## config.mk

```make
export PLATFORM = ihp-sg13g2
export DESIGN_NAME = seg_scan_ctrl
export DESIGN_NICKNAME = d
export VERILOG_FILES = /design/src/rtl/seg_scan_ctrl.sv
export SDC_FILE = /design/constraint.sdc
export NUM_CORES = 1
export LEC_CHECK = 0
export BUFFER_PORTS_ARGS = -buffer_cell sg13g2_buf_4
export CAP_MARGIN = 20
export CORE_UTILIZATION = 60
export DETAILED_ROUTE_END_ITERATION = 8
export GPL_TIMING_DRIVEN = 0
export PLACE_DENSITY = 0.84
export SLEW_MARGIN = 10
export SYNTH_ARGS = -nofsm -noshare
export SYNTH_HDL_FRONTEND = slang
export SYNTH_SLANG_ARGS = --single-unit
```

## constraint.sdc

```tcl
create_clock -name clk -period 6.7 [get_ports clk]
set_input_delay 0 -clock clk [delete_from_list [all_inputs] [get_ports clk]]
set_output_delay 0 -clock clk [all_outputs]
set_load 0.01 [all_outputs]
```

## src/rtl/seg_scan_ctrl.sv

```systemverilog
// Multiplexed seven-segment scan controller with double-buffered digits.
// Ports: clk, reset (async, high), enable, number/dp_in/load in;
//   ledBCD, dp_out, Anodeselect (registered), digit_idx, frame_done out.
// Optional macro LEADING_ZERO_BLANK_EN turns on leading-zero blanking.
module seg_scan_ctrl #(
  parameter int NUM_DIGITS       = 8,
  parameter int DIV_WIDTH        = 17,
  parameter bit ANODE_ACTIVE_LOW = 1'b1
) (
  input  logic                          clk,
  input  logic                          reset,
  input  logic                          enable,
  input  logic [4*NUM_DIGITS-1:0]       number,
  input  logic [NUM_DIGITS-1:0]         dp_in,
  input  logic                          load,
  output logic [3:0]                    ledBCD,
  output logic                          dp_out,
  output logic [NUM_DIGITS-1:0]         Anodeselect,
  output logic [$clog2(NUM_DIGITS)-1:0] digit_idx,
  output logic                          frame_done
);

  localparam int IW = $clog2(NUM_DIGITS);
  localparam logic [IW-1:0] LAST = IW'(NUM_DIGITS - 1);
  localparam logic [NUM_DIGITS-1:0] AN_OFF =
    ANODE_ACTIVE_LOW ? {NUM_DIGITS{1'b1}} : {NUM_DIGITS{1'b0}};

  logic [DIV_WIDTH-1:0]    r_presc;
  logic [IW-1:0]           r_digit;
  logic [4*NUM_DIGITS-1:0] r_act_num;
  logic [NUM_DIGITS-1:0]   r_act_dp;
  logic [4*NUM_DIGITS-1:0] r_pend_num;
  logic [NUM_DIGITS-1:0]   r_pend_dp;
  logic                    r_pend_vld;
  logic [3:0]              r_led;
  logic                    r_dp;
  logic [NUM_DIGITS-1:0]   r_an;

  logic                    w_tick;
  logic                    w_wrap;
  logic [NUM_DIGITS-1:0]   w_onehot;
  logic [NUM_DIGITS-1:0]   w_sel;

  assign w_tick   = enable && (r_presc == {DIV_WIDTH{1'b1}});
  assign w_wrap   = w_tick && (r_digit == LAST);
  assign w_onehot = NUM_DIGITS'(1) << r_digit;

`ifdef LEADING_ZERO_BLANK_EN
  logic [IW-1:0] w_msnz;
  logic          w_blank;

  // Highest nonzero nibble; digits above it are dark unless their dp is on.
  always_comb begin
    w_msnz = '0;
    for (int k = 1; k < NUM_DIGITS; k++) begin
      if (r_act_num[4*k +: 4] != 4'h0) w_msnz = IW'(k);
    end
    w_blank = (r_digit > w_msnz) && !r_act_dp[r_digit];
  end

  assign w_sel = w_blank ? '0 : w_onehot;
`else
  assign w_sel = w_onehot;
`endif

  always_ff @(posedge clk or posedge reset) begin
    if (reset) begin
      r_presc <= '0;
      r_digit <= '0;
    end else if (enable) begin
      r_presc <= r_presc + 1'b1;
      if (w_tick) r_digit <= (r_digit == LAST) ? '0 : r_digit + 1'b1;
    end
  end

  // A load coinciding with the wrap bypasses the pending buffer.
  always_ff @(posedge clk or posedge reset) begin
    if (reset) begin
      r_act_num  <= '0;
      r_act_dp   <= '0;
      r_pend_num <= '0;
      r_pend_dp  <= '0;
      r_pend_vld <= 1'b0;
    end else if (load && w_wrap) begin
      r_act_num  <= number;
      r_act_dp   <= dp_in;
      r_pend_vld <= 1'b0;
    end else if (load) begin
      r_pend_num <= number;
      r_pend_dp  <= dp_in;
      r_pend_vld <= 1'b1;
    end else if (w_wrap && r_pend_vld) begin
      r_act_num  <= r_pend_num;
      r_act_dp   <= r_pend_dp;
      r_pend_vld <= 1'b0;
    end
  end

  always_ff @(posedge clk or posedge reset) begin
    if (reset) begin
      r_led <= 4'h0;
      r_dp  <= 1'b0;
      r_an  <= AN_OFF;
    end else if (enable) begin
      r_led <= r_act_num[{r_digit, 2'b00} +: 4];
      r_dp  <= r_act_dp[r_digit];
      r_an  <= ANODE_ACTIVE_LOW ? ~w_sel : w_sel;
    end else begin
      r_an  <= AN_OFF;
    end
  end

  assign ledBCD      = r_led;
  assign dp_out      = r_dp;
  assign Anodeselect = r_an;
  assign digit_idx   = r_digit;
  assign frame_done  = w_wrap;

endmodule

```

==> impl_results.rst <==
.. list-table::
   :header-rows: 1

   * - Metric
     - Value
   * - Count of endpoints failing setup in the final report
     - 0
   * - Length in cells of the worst reg-to-reg path
     - 9
   * - Number of clock sinks
     - 114
   * - Total Power Consumption
     - 1.67 mW
   * - Cell variety after synth
     - 25
   * - Crit path required time
     - 7.00 ns
   * - Via count
     - 3,481
   * - Reg-to-reg slack, setup
     - 4.74 ns
   * - Beginning of the worst register-to-register path
     - digit_idx[1]
   * - Maximum number of pins on one net before global-route repair
     - 17
   * - Main combinational cell family by area after synthesis
     - multiplexers
   * - Sequential cell area fraction in the yosys report
     - 58.8%
   * - Number of instances in the synthesized netlist
     - 368
   * - Fraction of layout cells with a size suffix above 1
     - 21.1%
   * - Crit path arrival time
     - 2.27 ns
   * - Post-detailed-placement half-perimeter wirelength
     - 11,600 um
   * - Insertion delay of the later-clocked pin in the worst-skew pair
     - 0.43 ns
   * - CTS Root Cell
     - sg13g2_buf_4
   * - Initial Util
     - 62.7%
   * - Post-placement cell count
     - 464
   * - Antenna Diode Count
     - 0
   * - Area of the die
     - 25,900 um^2
   * - Routability congestion estimate
     - 0.490
   * - First-pass GRT wire length
     - 26,200 um
   * - Setup tns final
     - 0 ns
   * - Reported leakage power
     - 298 nW
   * - Cell Area, Synth
     - 9500 um^2
   * - Run status
     - finished with violations
   * - Remaining global-route overflow
     - 0
   * - Proportion of power drawn by flip-flops and latches
     - 59.1%
   * - Register bit count reported by yosys
     - 114
   * - Warnings, synthesis
     - 1
   * - Ratio of total power to cell area
     - 137 nW/um^2
   * - Worst Hold Class
     - input port to asynchronous set/reset pin
   * - Average instance area after synthesis
     - 25.8 um^2
   * - Kind of start point of the critical path
     - register
   * - Pins over their fanout limit
     - 1
   * - Cell internal pwr
     - 1.40 mW
   * - Sum of routed wire length over all layers
     - 16,800 um
   * - Comb pwr share
     - 6.7%
   * - Share of the synthesized netlist area taken by xor and xnor gates
     - 3.06%
   * - Fraction of the mapped netlist area in compound gates
     - 1.05%
   * - Setup Fix Bufs, Post-CTS
     - 0
   * - Total Routing Usage GR
     - 8.94%
   * - Vias in the first global route
     - 3,793
   * - CP Class
     - register to register
   * - Most area-hungry cell type in the Yosys netlist
     - sg13g2_dfrbpq_1
   * - Post-synth net total
     - 412
   * - Antenna violations before repair
     - 0
   * - Initial DRC Count
     - 185
   * - Endpoint of the most critical register-to-register path
     - r_pend_num[26]
   * - Share of the synthesized area in the top cell type
     - 58.8%
   * - Worst clock skew
     - 0.0109 ns
   * - Placement Rows
     - 32
   * - Die Y
     - 161 um
   * - Reported net switching power
     - 0.274 mW
   * - Commonest cells in the netlist
     - sg13g2_mux2_1, sg13g2_dfrbpq_1, sg13g2_xnor2_1
   * - Number of design rule violations left after detail routing
     - 0
   * - Worst slew margin relative to its limit
     - 85.9%
   * - Remaining number of nets flagged by the antenna check after routing
     - 0
   * - Length of the first detailed-routing pass in iterations
     - 4
   * - Final worst setup slack
     - 4.74 ns
   * - Time the worst path needs with I/O delays and setup
     - 1.96 ns
   * - Highest Clock Rate
     - 509 MHz
   * - Maximum fanout count along the critical path
     - 8
   * - Setup repair after global routing missed its margin
     - no
   * - Endpoint type of the worst setup path
     - register
   * - Ranking of synthesized cells by area
     - sg13g2_dfrbpq_1, sg13g2_mux2_1, sg13g2_mux4_1
   * - Most instantiated library cell after synthesis
     - sg13g2_mux2_1
   * - Area delta synth->final
     - 28.8%
   * - Violated checks
     - max-fanout violations
   * - Post-route insts no fill
     - 569
   * - Clock Tree Buf Depth
     - 3
   * - Worst VDD drop
     - 0.00173 V
   * - Nets
     - 601
   * - CTS resizes
     - 0
   * - Share of power burned in the clock network
     - 34.2%
   * - Final worst-path cycle share
     - 29.3%
   * - Core Area
     - 15,200 um^2
   * - CTS Hold Buffers Added
     - 42
   * - Number of input and output port buffers inserted
     - 58
   * - Routed wire length per instance
     - 29.6 um
   * - Final Hold Fails
     - 0
   * - Number of violations of the max-capacitance limit
     - 0
   * - Die width
     - 161 um
   * - Area fraction in and, or, nand and nor cells after synthesis
     - 5.46%
   * - CTS tree
     - done
   * - Clock buffers created by TritonCTS
     - 49
   * - # IOs
     - 61
   * - Post-synth top flop
     - sg13g2_dfrbpq_1
   * - Actual slew at the worst max-slew pin
     - 0.354 ns
   * - Mux share of post-synthesis cell area
     - 26.9%
   * - Placement-stage worst setup slack
     - 4.78 ns
   * - Post-CTS clock slew at the launch and capture registers of the worst setup and hold paths
     - 0.04 ns
   * - Net Sw Frac
     - 16.4%
   * - Final Max Tran Viols
     - 0
   * - Average via count per standard cell
     - 6.12
   * - H-Tree Depth
     - 5
   * - N_taps
     - 0
[final cells by class]
| class | count | area [um^2] |
|---|---|---|
| Multi-Input combinational cell | 218 | 3470 |
| Inverter | 10 | 54.4 |
| Fill cell | 507 | 2920 |
| Sequential cell | 114 | 5580 |
| Buffer | 26 | 390 |
| Clock buffer | 49 | 856 |
| Timing Repair Buffer | 138 | 1800 |
| Clock inverter | 14 | 76.2 |
[stage by stage]
stage / utilization (%) / area, um^2 / hold WS (ns)
after global routing: 80.7 / 12200 / 0.00510
after CTS: 80.7 / 12200 / 0.0184
after floorplan: - / 9500 / 0.131
after detailed placement: 70.0 / 10600 / 0.198
after global placement: 68.2 / 10300 / 0.195
final: 80.7 / 12200 / 0.0163
[logic make-up (layout without fill, tap and decap cells)]
| logic type | Yosys count | in the layout |
|---|---|---|
| compound gates | 11 | 11 |
| xor+xnor | 20 | 20 |
| buf+inv | 36 | 237 |
| flops | 114 | 114 |
| mux | 130 | 130 |
| simple gates | 57 | 57 |
[layout by cell type, fill, tap and decap left out]
cell type,n
sg13g2_mux2_1,120
sg13g2_xor2_1,4
sg13g2_and2_1,3
sg13g2_nand4_1,6
sg13g2_o21ai_1,1
sg13g2_mux4_1,10
sg13g2_inv_1,24
sg13g2_nand3_1,6
sg13g2_nor3_1,3
sg13g2_dfrbpq_1,114
sg13g2_nor2_1,14
sg13g2_or2_1,1
sg13g2_nand2_1,10
sg13g2_buf_1,52
sg13g2_buf_2,5
sg13g2_dlygate4sd3_1,42
sg13g2_a21oi_1,10
sg13g2_buf_16,4
sg13g2_buf_4,92
sg13g2_or4_1,1
sg13g2_buf_8,18
sg13g2_nor4_2,1
sg13g2_and4_1,3
sg13g2_nand2b_1,3
sg13g2_xnor2_1,16
sg13g2_nor2b_1,6
[layer usage]
metal / wire (um) / vias to the layer above / track usage, %
Metal4: 157 / 0 / 0
Metal3: 7020 / 41 / 13.1
Metal2: 9650 / 1643 / 24.0
Metal5: 0 / - / 0
Metal1: - / 1797 / -
[sequential cells by signal, indices dropped and copies added (netlist names)]
name         flops
r_act_num       32
digit_idx        3
Anodeselect      8
r_pend_dp        8
r_pend_num      32
r_pend_vld       1
ledBCD           4
dp_out           1
r_presc         17
r_act_dp         8
[how the worst max path moves through the flow]
stage | cells after the start | from | slack (ns) | endpoint
6_report | 9 | digit_idx[1] | 4.74 | r_pend_num[26]
5_1_grt | 9 | digit_idx[1] | 4.61 | r_pend_num[26]
4_1_cts | 9 | digit_idx[1] | 4.76 | r_pend_num[26]
3_5_place_dp | 9 | digit_idx[1] | 4.78 | r_pend_num[26]
3_3_place_gp | 2 | reset | 3.86 | r_pend_num[25]
2_1_floorplan | 1 | reset | 4.54 | Anodeselect[0]
[power by group through the flow]
stage	Sequential [mW]	Clock (mW)	Combinational (mW)
floorplan	0.997	0	0.0618
global placement	1.00	0	0.0880
detailed placement	0.998	0	0.0954
CTS	0.989	0.570	0.112
global route	0.992	0.614	0.120
finish	0.990	0.572	0.112
[worst max-delay path, cell delays in order, from the launching register on]
cell and delay [ns]:
sg13g2_dfrbpq_1 0.20, sg13g2_buf_2 0.11, sg13g2_buf_1 0.31, sg13g2_and4_1 0.26
sg13g2_nand3_1 0.11, sg13g2_o21ai_1 0.10, sg13g2_buf_1 0.15, sg13g2_buf_2 0.14
sg13g2_buf_1 0.24, sg13g2_mux2_1 0.22
(Power assumes the default switching activity.)
